===== src/rtl/irq_priority_controller.sv =====
// Interrupt priority controller: arbitrates masked level requests, holds one
// service at a time until the core signals mret completion, then acknowledges
// the served source with a one-cycle one-hot pulse.
// Optional macro IRQ_ROUND_ROBIN_EN selects round-robin arbitration; without it
// the lowest eligible index always wins.
module irq_priority_controller #(
  parameter int unsigned N_SRC      = 16,
  parameter logic [31:0] CAUSE_BASE = 32'h8000_0010
) (
  input  logic             clk_i,
  input  logic             rst_ni,
  input  logic [N_SRC-1:0] irq_req_i,
  input  logic [N_SRC-1:0] irq_mask_i,
  input  logic             irq_ret_i,
  output logic             irq_o,
  output logic [31:0]      irq_cause_o,
  output logic [N_SRC-1:0] irq_ret_o
);

  localparam int unsigned IW = (N_SRC > 1) ? $clog2(N_SRC) : 1;

  typedef enum logic {
    IDLE = 1'b0,
    BUSY = 1'b1
  } state_e;

  state_e            state_q, state_d;
  logic [IW-1:0]     id_q, id_d;
  logic              irq_q, irq_d;
  logic [31:0]       cause_q, cause_d;
  logic [N_SRC-1:0]  ret_q, ret_d;
  logic [N_SRC-1:0]  elig;
  logic [IW-1:0]     win_id;
  logic              win_vld;

`ifdef IRQ_ROUND_ROBIN_EN
  logic [IW-1:0]     ptr_q, ptr_d;
  int unsigned       idx;

  // Round-robin winner: first eligible index at or above ptr_q, wrapping to 0
  always_comb begin
    elig    = irq_req_i & irq_mask_i;
    win_id  = '0;
    win_vld = 1'b0;
    idx     = 0;
    for (int unsigned k = 0; k < N_SRC; k++) begin
      idx = 32'(ptr_q) + k;
      if (idx >= N_SRC) idx = idx - N_SRC;
      if (!win_vld && elig[IW'(idx)]) begin
        win_vld = 1'b1;
        win_id  = IW'(idx);
      end
    end
  end
`else
  // Fixed-priority winner: lowest eligible index
  always_comb begin
    elig    = irq_req_i & irq_mask_i;
    win_id  = '0;
    win_vld = |elig;
    for (int i = int'(N_SRC) - 1; i >= 0; i--) begin
      if (elig[IW'(i)]) win_id = IW'(i);
    end
  end
`endif

  // Next-state and registered-output logic
  always_comb begin
    state_d = state_q;
    id_d    = id_q;
    ret_d   = '0;
`ifdef IRQ_ROUND_ROBIN_EN
    ptr_d   = ptr_q;
`endif
    unique case (state_q)
      IDLE: begin
        if (win_vld) begin
          state_d = BUSY;
          id_d    = win_id;
        end
      end
      BUSY: begin
        // Service is held on the latched id regardless of request/mask changes
        if (irq_ret_i) begin
          state_d   = IDLE;
          ret_d[id_q] = 1'b1;
`ifdef IRQ_ROUND_ROBIN_EN
          ptr_d   = (id_q == IW'(N_SRC - 1)) ? '0 : id_q + IW'(1);
`endif
        end
      end
      default: state_d = IDLE;
    endcase
    irq_d   = (state_d == BUSY);
    cause_d = irq_d ? (CAUSE_BASE + 32'(id_d)) : 32'h0;
  end

  // State and output registers, cleared asynchronously
  always_ff @(posedge clk_i or negedge rst_ni) begin
    if (!rst_ni) begin
      state_q <= IDLE;
      id_q    <= '0;
      irq_q   <= 1'b0;
      cause_q <= '0;
      ret_q   <= '0;
`ifdef IRQ_ROUND_ROBIN_EN
      ptr_q   <= '0;
`endif
    end else begin
      state_q <= state_d;
      id_q    <= id_d;
      irq_q   <= irq_d;
      cause_q <= cause_d;
      ret_q   <= ret_d;
`ifdef IRQ_ROUND_ROBIN_EN
      ptr_q   <= ptr_d;
`endif
    end
  end

  assign irq_o       = irq_q;
  assign irq_cause_o = cause_q;
  assign irq_ret_o   = ret_q;

endmodule


===== config.mk =====
export PLATFORM = ihp-sg13g2
export DESIGN_NAME = irq_priority_controller
export DESIGN_NICKNAME = d
export VERILOG_FILES = /design/src/rtl/irq_priority_controller.sv
export SDC_FILE = /design/constraint.sdc
export NUM_CORES = 1
export LEC_CHECK = 0
export BUFFER_PORTS_ARGS = -buffer_cell sg13g2_buf_2
export CORE_MARGIN = 20
export CORE_UTILIZATION = 47
export DETAILED_ROUTE_END_ITERATION = 8
export HOLD_SLACK_MARGIN = 0.15
export PLACE_DENSITY = 0.93
export SLEW_MARGIN = 30
export SYNTH_ARGS = -nofsm -noshare
export SYNTH_HDL_FRONTEND = slang
export SYNTH_SLANG_ARGS = --single-unit

===== constraint.sdc =====
create_clock -name clk_i -period 2.6 [get_ports clk_i]
set_input_delay 0.78 -clock clk_i [delete_from_list [all_inputs] [get_ports clk_i]]
set_output_delay 0.78 -clock clk_i [all_outputs]
set_load 0.03 [all_outputs]

Word level (Yosys, flattened, before mapping)
Index checks and enable logic that the tools add are counted.
{"block": "totals", "reg_bits": 53, "out_inout_bits": 49, "in_bits": 35, "wordCells": 29}
{"block": "classes", "n_reduce_logical": 2, "n_mux": 18, "order_cmp": 2, "n_addsub": 1, "n_bitwise": 2}
{"operator": "32-bit by 4-bit adder with 32-bit output, first input constant", "n": 1}
{"operator": "16-bit 2-to-1 mux", "n": 2}
{"operator": "32-bit 2-to-1 mux", "n": 1}
{"operator": "4-bit 2-to-1 mux", "n": 8}
{"operator": "16-bit AND", "n": 1}
{"operator": "16-bit OR reduction", "n": 1}
{"operator": "3-bit 2-to-1 mux", "n": 2}
{"operator": "4-bit by 5-bit less-than comparator with 1-bit output, second input constant", "n": 1}
{"operator": "1-bit demux with 4-bit select", "n": 1}
{"operator": "4-bit by 1-bit greater-or-equal comparator with 1-bit output, second input constant", "n": 1}
{"operator": "1-bit 2-to-1 mux", "n": 3}
{"operator": "1-bit one-hot mux with 2 select lines", "n": 1}
{"operator": "1-bit logical AND", "n": 1}
{"operator": "1-bit inverter", "n": 1}

Longest topological paths before layout
Gate-level depths: netlist (run 1).
{"block": "depth", "word_depth": 13, "ltp_mapped": 5}

Least setup slack after synthesis (run 1)
No wires, ideal clock.
{"block": "synth_path", "path_type": "input to register", "startpoint": "input irq_mask_i[7]", "endpoint": "register id_q[2]", "required_ns": 2.483, "arrival_time_ns": 1.326, "path_slack_ns": 1.157, "path_stages": 4, "setup_time_ns": 0.117, "path_cell_list": "a22oi_1 -> nand4_1 -> o21ai_1 -> a21o_1"}
{"block": "synth_via", "elab_chain_cells": 11}
{"element": "start, declared", "line": "13", "rtl": "input logic [N_SRC-1:0] irq_mask_i,"}
{"element": "16-bit AND *", "line": "58", "rtl": "elig = irq_req_i & irq_mask_i;"}
{"element": "3-bit 2-to-1 mux (2 in a row)", "line": "62", "rtl": "if (elig[IW'(i)]) win_id = IW'(i);"}
{"element": "4-bit 2-to-1 mux (6 in a row)", "line": "62"}
{"element": "4-bit 2-to-1 mux *", "line": "77", "rtl": "if (win_vld) begin"}
{"element": "4-bit 2-to-1 mux *", "line": "75", "rtl": "unique case (state_q)"}
{"element": "named net id_d[2]", "line": "28", "rtl": "logic [IW-1:0] id_q, id_d;"}
{"element": "end signal, assigned", "line": "111", "rtl": "id_q <= id_d;"}
{"element": "end, declared", "line": "28"}
The timed path passes the listed nets; every way through them passes the cells marked *.

Worst setup path in the final report (run 1)
{"block": "layout_path", "startpoint": "input irq_mask_i[5]", "endpoint": "register id_q[2]"}
{"block": "layout_via", "elab_chain_cells": 9}
{"element": "16-bit AND *", "line": "58"}
{"element": "4-bit 2-to-1 mux (6 in a row)", "line": "62"}
{"element": "4-bit 2-to-1 mux *", "line": "77"}
{"element": "4-bit 2-to-1 mux *", "line": "75"}
{"element": "named net id_d[2]", "line": "28"}
Marked as above.

==> results of run 1 <==
-- critical path, cell delays in order --
cell and delay, ns:
buf_2 0.06, a22oi_1 0.17, nand4_1 0.17, o21ai_1 0.18, a21o_1 0.14
-- final cells by class --
| type | count | area (sq um) |
|---|---|---|
| inverter | 3 | 16.3 |
| multi-input combinational | 67 | 631 |
| sequential | 25 | 1220 |
| clock inverter | 3 | 16.3 |
| fill | 213 | 1600 |
| clock buffer | 5 | 45.4 |
| timing repair buffer | 64 | 568 |
| tie | 26 | 189 |
-- worst max path at each step --
stage	from	to	depth (start not counted)
after floorplan	irq_mask_i[7]	id_q[2]	4
after global placement	irq_req_i[2]	id_q[2]	5
after detailed placement	irq_mask_i[7]	id_q[1]	5
after CTS	irq_mask_i[7]	id_q[2]	5
after global routing	irq_req_i[2]	id_q[2]	5
final	irq_mask_i[5]	id_q[2]	5
-- flip-flops by register name (all words and copies together) (netlist names) --
register     cells
irq_ret_o       16
irq_cause_o      5
id_q             4
-- stage by stage --
stage | cell area (sq um) | worst slack [ns] | total power, mW | cells
2_1_floorplan | 2290 | 1.16 | 0.630 | 152
3_3_place_gp | 2630 | 0.995 | 0.663 | 185
3_5_place_dp | 2630 | 0.963 | 0.666 | 185
4_1_cts | 2690 | 1.18 | 0.780 | 193
5_1_grt | 2690 | 1.08 | 0.805 | 193
6_report | 2690 | 1.17 | 0.777 | 193
-- layer usage --
layer   global-route usage, %  vias to the layer above
Metal4                      0                        0
Metal2                   14.0                      418
Metal5                      0                        -
Metal3                   11.2                       24
Metal1                      -                      532
-- cells by family (layout without fill, tap and decap cells) --
kind of cell | after synthesis | count (layout) | synth area share [%]
DFF | 25 | 25 | 58.1
and+or+nand+nor | 46 | 46 | 19.4
AOI/OAI and AO/OA | 21 | 21 | 10.6
buffers and inverters | 34 | 75 | 11.5
other | 1 | 26 | 0.345
-- cell usage in the layout (no fill, tap or decap) --
cell type / n
a21oi_1: 5
nand4_1: 6
a21o_1: 3
nand2_1: 9
and4_1: 3
nor2b_1: 1
nand3b_1: 1
buf_2: 62
tielo: 26
nand2b_1: 4
nor2_1: 13
nor3_1: 5
o21ai_1: 3
buf_1: 7
and2_1: 4
a22oi_1: 9
inv_1: 6
dfrbpq_1: 25
a221oi_1: 1
-- power by group --
group,switching (mW),total (mW),internal (mW)
sequential,0.00614,0.545,0.539
combinational,0.0761,0.112,0.0364
clock,0.0769,0.119,0.0421
total,0.159,0.777,0.617
==> run metrics, run 1 <==
largest net degree at the start of global routing=9; worst reg-to-reg setup slack=1.57 ns; clock tree buffer depth=2; Iter 0 DRT Violations=86; CP Max Fanout=4; die area=11,400 sq um; Post-synth top cells=30 x buf_1, 25 x dfrbpq_1, 13 x nor2_1, 9 x a22oi_1, 9 x nand2_1; max-fanout violation count=0; Final Cycle Share=54.9%; Routed Antenna Nets=0; routed via count=974; library cells used by synthesis=19; Metal3 routed WL=2580 um; CTS buffer count=5; relative slew slack=90.3%; floorplan row count=17; DR WL/cell=25.5 um; # setup viols final=0; kind of critical path=primary input to flop; share of cells above drive strength 1=32.1%; CTS root buf=buf_2; Worst Hold Path EP=id_q[3]; FMAX=0.701 GHz; hold slack final=0.292 ns; fin crit period=1.43 ns; Metal2 wire length=2230 um; fin nets=227; register area share after synthesis=58.1%; Hold Crit Class=flop to flop; Hold Path Origin=id_q[3]; FF-to-FF path depth=5; VDD IR max=0.00178 V; num tapcells=0; initial antenna violation count=0; #FFs+latches synth=25; All-Layer GR Usage=6.25%; Highest Signal Layer=Metal4; status=complete, no violations; Port Buf Inserts=57; hold_buf cts=0; Reg clk slew, reported paths=0.07 ns; Synth area leaders=dfrbpq_1 58%, buf_1 10%, a22oi_1 4.6%; Synthesis Warnings=1; final core occ=62.8%; placer congestion estimate=0.651; first-pass GRT wire length=7270 um; Post-CTS Setup Bufs=0; Pwr Density=289 nW/um^2; CTS tree=done; final setup skew=0.00701 ns; final setup TNS=0 ns; max-slew violations=0; area grow syn2layout=27.7%; most frequent cell after synthesis=buf_1; final wirelength=4920 um; Inserted Diodes=0; gr ovfl total=0; CP Data Required Time=2.69 ns; die width=107 um; RSZ-0062 raised after global routing=no; Clock Latency Late Sink=0.20 ns; Hold Violations, Final=0; initial core utilization=49.1%; leak pwr=117 nW; CTS resizes=0; R2R Path Start=irq_cause_o[4]; I/O pin total=84; synthesized netlist cell count=127; number of global-route vias before repair=1,027; MaxCap Viol Count=0; Die Span Y=107 um; data arrival time at the worst-slack endpoint=1.51 ns; vias per inst=5.05; hold path depth=1; htree depth=2; Mean Syn Cell Area=16.6 sq um; residual DRC count=0; Worst setup SP type=primary input; Post-DP HPWL=4220 um; Netlist Area Pre-Place=2110 sq um; Slew @ Worst Pin=0.244 ns; total core area=4290 sq um; Yosys top cell by area=dfrbpq_1; top cell type's share of synthesized area=58.1%; crit end category=flop; ys flop type=dfrbpq_1; RR Endpoint=irq_cause_o[0]; routed wl Metal4=107 um; drt pass-1 iters=4; CTS sink count=25
Note: power is estimated with default switching activity, not from simulation.
==> inputs of run 2 (changes only) <==
- CORE_UTILIZATION: 47 -> 39
- PLACE_DENSITY: 0.93 -> 0.83
- clock period: 2.6 -> 1.3 ns (I/O delays scaled with it)
==> run metrics, run 2 (synthesis gave the netlist of run 1 again) <==
vias per inst=4.84 (-4.2%); Critical Path Slowest Stage Cell=o21ai_1; CTS root buf=buf_4; largest net degree at the start of global routing=9 (unchanged); Die Span Y=113 um (+6.1%); residual DRC count=0 (unchanged); max-fanout violation count=0 (unchanged); Largest register FFs=16 (unchanged); kind of critical path=primary input to flop; total core area=4960 sq um (+16%); final wirelength=4880 um (-0.83%); I/O pin total=84 (unchanged); share of cells above drive strength 1=31.8% (-0.33 points); Reg clk slew, reported paths=0.05 ns (-0.02 ns); Routed Antenna Nets=0 (unchanged); All-Layer GR Usage=5.31% (-0.93 points); Hold Crit Class=flop to flop; status=complete, no violations; fin nets=229 (+0.88%); routed via count=943 (-3.2%); CTS sink count=25 (unchanged); Hold Violations, Final=0 (unchanged); die area=12,900 sq um (+13%); fin crit period=1.01 ns; Iter 0 DRT Violations=61 (-29%); commonest cells after routing, fill and taps aside=57 x buf_2, 26 x tielo, 25 x dfrbpq_1, 13 x nor2_1; Port Buf Inserts=57 (unchanged); delay of the slowest critical-path stage=0.18 ns (about the same); floorplan row count=18 (+1); final core occ=55.0% (-7.7 points); sw power=0.316 mW (+99%); # setup viols final=0 (unchanged); Post-DP HPWL=4190 um (-0.85%); final setup TNS=0 ns (unchanged); FMAX=0.985 GHz; Post-DP Area=2640 sq um (+0.55%); hold slack final=0.299 ns (+0.00668 ns); crit end category=flop; placer congestion estimate=0.620 (-4.8%); max-slew violations=0 (unchanged); area grow syn2layout=29.7%; CTS buffer count=5 (unchanged); RSZ-0062 raised after global routing=no; MaxCap Viol Count=0 (unchanged); final setup skew=0.00469 ns (-0.00232 ns); worst slack, placed=0.0998 ns (-0.863 ns); relative slew slack=88.9% (-1.4 points); number of global-route vias before repair=1,036 (+0.88%); Post-CTS Setup Bufs=0 (unchanged); CTS tree=done; Clock Latency Late Sink=0.19 ns (about the same); leak pwr=152 nW (+30%); Worst setup SP type=primary input; Pwr Density=595 nW/um^2 (+110%); placed insts=187 (+1.1%); Switching Share=19.5% (-1.0 points); num tapcells=0 (unchanged); clock tree buffer depth=2 (unchanged); clock power share=18.6% (+3.3 points); CP Max Fanout=4 (unchanged); Inserted Diodes=0 (unchanged); CTS resizes=0 (unchanged); initial antenna violation count=0 (unchanged); drt pass-1 iters=4 (unchanged); total chip power=1.62 mW (+110%); htree depth=2 (unchanged); DR WL/cell=25.0 um (-1.8%); Final Non-Filler Cells=195 (+1.0%); Worst Setup Slack, final=0.285 ns (-0.888 ns); CP Data Required Time=1.38 ns (-1.31 ns); Internal=1.31 mW (+110%); Slew @ Worst Pin=0.279 ns (+0.0345 ns); VDD IR max=0.00287 V (+61%); Final Cycle Share=78.1%; commonest non-fill, non-tap cell in the layout=buf_2; Final Cell Area=2730 sq um (+1.6%); data arrival time at the worst-slack endpoint=1.09 ns (-0.42 ns); gr ovfl total=0 (unchanged); register share of total power=67.7% (-2.5 points); hold_buf cts=0 (unchanged); first-pass GRT wire length=6990 um (-3.9%); crit path cell chain=buf_2, a22oi_1, nand4_1, o21ai_1, a21o_1; initial core utilization=42.4% (-6.7 points); die width=113 um (+6.1%); Logic pwr share=13.7% (-0.8 points)
-- run 2: layout make-up --
type	count	area (sq um)
flip-flops and latches	25	1220
repair buffers	66	582
clock buffers	5	72.6
multi-input cells	67	631
tie cells	26	189
fillers	281	2230
inverters	3	16.3
clock inverters	3	16.3
-- run 2: worst paths after layout --
check / endpoint / slack (ns) / startpoint / cells past startpoint
max: id_q[2] / 0.29 / irq_mask_i[7] / 5
min: irq_cause_o[3] / 0.30 / id_q[3] / 1
max reg2reg: irq_ret_o[1] / 0.41 / irq_cause_o[4] / 3
min reg2reg: irq_cause_o[3] / 0.30 / id_q[3] / 1
max in group asynchronous: irq_ret_o[7] / 0.59 / rst_ni / 2
min in group asynchronous: irq_ret_o[1] / 0.42 / rst_ni / 1
-- run 2: power by group through the flow --
stage / Sequential [mW] / Clock (mW) / Combinational (mW)
CTS: 1.10 / 0.317 / 0.222
detailed placement: 1.11 / 0 / 0.221
floorplan: 1.13 / 0 / 0.126
global placement: 1.11 / 0 / 0.217
finish: 1.10 / 0.302 / 0.223
global route: 1.10 / 0.337 / 0.245
-- run 2: worst max-delay path, delay by kind of cell --
family / cells / cell delay [ns]
buffers and inverters: 1 / 0.06
and+or+nand+nor: 1 / 0.17
AOI/OAI and AO/OA: 3 / 0.47
-- run 2: routing by layer --
metal	part of all wire, %	routed length (um)	track usage, %
Metal2	47	2280	11.4
Metal3	53	2590	9.99
Metal4	0.14	7	0
Metal5	0	0	0
==> inputs of run 3 (changes only) <==
- ABC_AREA: not set -> 1
- CORE_UTILIZATION: 39 -> 44
- PLACE_DENSITY: 0.83 -> 0.87
- clock period: 1.3 -> 1 ns (I/O delays scaled with it)
==> run metrics, run 3 <==
FF-to-FF path depth=3 (unchanged); gr ovfl total=0 (unchanged); synthesized netlist cell count=144 (+13%); Internal=2.00 mW (+53%); I/O pin total=84 (unchanged); Slew @ Worst Pin=0.233 ns (-0.0458 ns); number of global-route vias before repair=1,116 (+7.7%); fin crit period=0.902 ns; RSZ-0062 raised after global routing=no; Synthesis Warnings=1 (unchanged); commonest non-fill, non-tap cell in the layout=buf_2; All-Layer GR Usage=5.55% (+0.23 points); area grow syn2layout=33.3%; Switching Share=27.1% (+7.6 points); VDD IR max=0.00550 V (+92%); Metal3 routed WL=2210 um (-15%); # setup viols final=0 (unchanged); Inserted Diodes=0 (unchanged); num tapcells=0 (unchanged); R2R Path Start=irq_cause_o[4]; ys flop type=dfrbpq_1; MaxCap Viol Count=0 (unchanged); CP Data Required Time=1.07 ns (-0.31 ns); Mean Syn Cell Area=15.3 sq um (-7.7%); first-pass GRT wire length=7320 um (+4.7%); Post-synth top cells=30 x buf_1, 25 x dfrbpq_1, 24 x nand2_1, 17 x nor3_1, 16 x nand2_2; Routed Antenna Nets=0 (unchanged); clock power share=14.5% (-4.1 points); largest net degree at the start of global routing=9 (unchanged); Synth area leaders=dfrbpq_1 56%, buf_1 9.9%, nand2_1 7.9%; max-fanout violation count=0 (unchanged); Worst setup SP type=primary input; register share of total power=59.5% (-8.2 points); top cell type's share of synthesized area=55.6% (-2.6 points); crit end category=flop; final setup TNS=0 ns (unchanged); routed wl Metal4=68 um (+870%); vias per inst=4.52 (-6.5%); Clock Latency Late Sink=0.19 ns (about the same); Worst Setup EP=irq_cause_o[0]; worst reg-to-reg setup slack=0.14 ns (-0.27 ns); drt pass-1 iters=5 (+1); sw power=0.744 mW (+140%); Netlist Area Pre-Place=2200 sq um (+4.7%); Largest register FFs=16 (unchanged); #FFs+latches synth=25 (unchanged); final wirelength=4830 um (-1.1%); clock tree buffer depth=2 (unchanged); CP Max Fanout=3 (-1); Yosys top cell by area=dfrbpq_1; relative slew slack=90.7% (+1.8 points); commonest cells after routing, fill and taps aside=59 x buf_2, 26 x tielo, 24 x nand2_1, 24 x dfrbpq_1, 21 x buf_1; die width=111 um (-2.4%); fin nets=260 (+14%); htree depth=2 (unchanged); CTS buffer count=5 (unchanged); Reg clk slew, reported paths=0.05 ns (about the same); Metal2 wire length=2550 um (+12%); Hold Violations, Final=0 (unchanged); data arrival time at the worst-slack endpoint=0.97 ns (-0.12 ns); CTS tree=done; FMAX=1.11 GHz; hold_buf cts=0 (unchanged); initial antenna violation count=0 (unchanged); CTS sink count=25 (unchanged); Setup crit start=irq_mask_i[15]; routed via count=1,022 (+8.4%); Die Span Y=111 um (-2.4%); residual DRC count=0 (unchanged); total core area=4800 sq um (-3.3%); Post-DP HPWL=4210 um (+0.47%); status=complete, no violations; share of cells above drive strength 1=37.2% (+5.4 points); max-slew violations=0 (unchanged); total chip power=2.75 mW (+69%); most frequent cell after synthesis=buf_1; placer congestion estimate=0.604 (-2.7%); Iter 0 DRT Violations=71 (+16%); initial core utilization=45.9% (+3.5 points); die area=12,300 sq um (-4.7%); register area share after synthesis=55.6% (-2.6 points); Pwr Density=935 nW/um^2 (+57%); library cells used by synthesis=14 (-5); Final Cycle Share=90.2%; Hold Crit Class=primary input to flop; leak pwr=131 nW (-14%); DR WL/cell=21.4 um (-15%); Logic pwr share=26.0% (+12 points); kind of critical path=primary input to flop; final setup skew=0.00370 ns (-0.000989 ns); Port Buf Inserts=57 (unchanged); RR Endpoint=irq_ret_o[11]; floorplan row count=18 (unchanged); CTS root buf=buf_4
-- run 3: kinds of logic (layout without fill, tap and decap cells) --
kind of cell | Yosys count | in the layout | synth area share, %
AO/OA/AOI/OAI | 7 | 7 | 2.88
buffers and inverters | 41 | 98 | 12.8
flip-flops | 25 | 25 | 55.6
other | 1 | 26 | 0.329
AND/OR/NAND/NOR | 70 | 70 | 28.5
-- run 3: routing by layer --
| metal | global-route usage [%] | share of wire, % |
|---|---|---|
| Metal2 | 13.3 | 53 |
| Metal3 | 9.38 | 46 |
| Metal4 | 0 | 1.4 |
| Metal5 | 0 | 0 |
-- run 3: critical path: stages --
cell,delay [ns]
buf_2,0.06
nand2_1,0.04
nand2_1,0.05
nor2_1,0.08
nand2_2,0.07
o21ai_1,0.16
nand2_1,0.12
a21oi_1,0.09
-- run 3: repair_timing --
action / in CTS / in global routing
setup endpoints to repair: 3 / 3
gates resized for setup: 1 / 0
setup buffers: 0 / 1
-- run 3: power by group through the flow --
stage	Combinational (mW)	Sequential, mW	Clock (mW)
after floorplan	0.369	1.74	0
after global placement	0.669	1.67	0
after detailed placement	0.689	1.67	0
after CTS	0.690	1.66	0.408
after global routing	0.781	1.64	0.447
final	0.715	1.63	0.398
-- run 3: layout make-up --
cell class / instances / area, sq um
Timing Repair Buffer: 80 / 688
Sequential cell: 25 / 1230
Tie cell: 26 / 189
Fill cell: 268 / 1860
Clock buffer: 5 / 72.6
Multi-Input combinational cell: 77 / 691
Clock inverter: 3 / 16.3
Inverter: 10 / 54.4
-- run 3: how the worst min path moves through the flow --
stage,slack [ns],depth (start not counted),end,startpoint
after floorplan,0.30,2,id_q[1],id_q[1]
after global placement,0.30,2,id_q[2],id_q[2]
after detailed placement,0.31,2,irq_cause_o[3],id_q[3]
after CTS,0.28,2,irq_cause_o[3],irq_ret_i
after global routing,0.28,2,irq_cause_o[3],irq_ret_i
final,0.28,2,irq_cause_o[3],irq_ret_i
-- run 3: metrics by stage --
step | area (sq um) | instances | util, % | hold WS (ns) | setup slack [ns]
finish | 2940 | 226 | 61.2 | 0.285 | 0.0976
global placement | 2840 | 217 | 59.1 | 0.302 | -0.0565
CTS | 2930 | 225 | 61.0 | 0.283 | 0.0189
detailed placement | 2840 | 217 | 59.1 | 0.310 | -0.0999
global route | 2940 | 226 | 61.2 | 0.280 | 0.0312
floorplan | 2390 | 169 | - | 0.300 | 0.0915
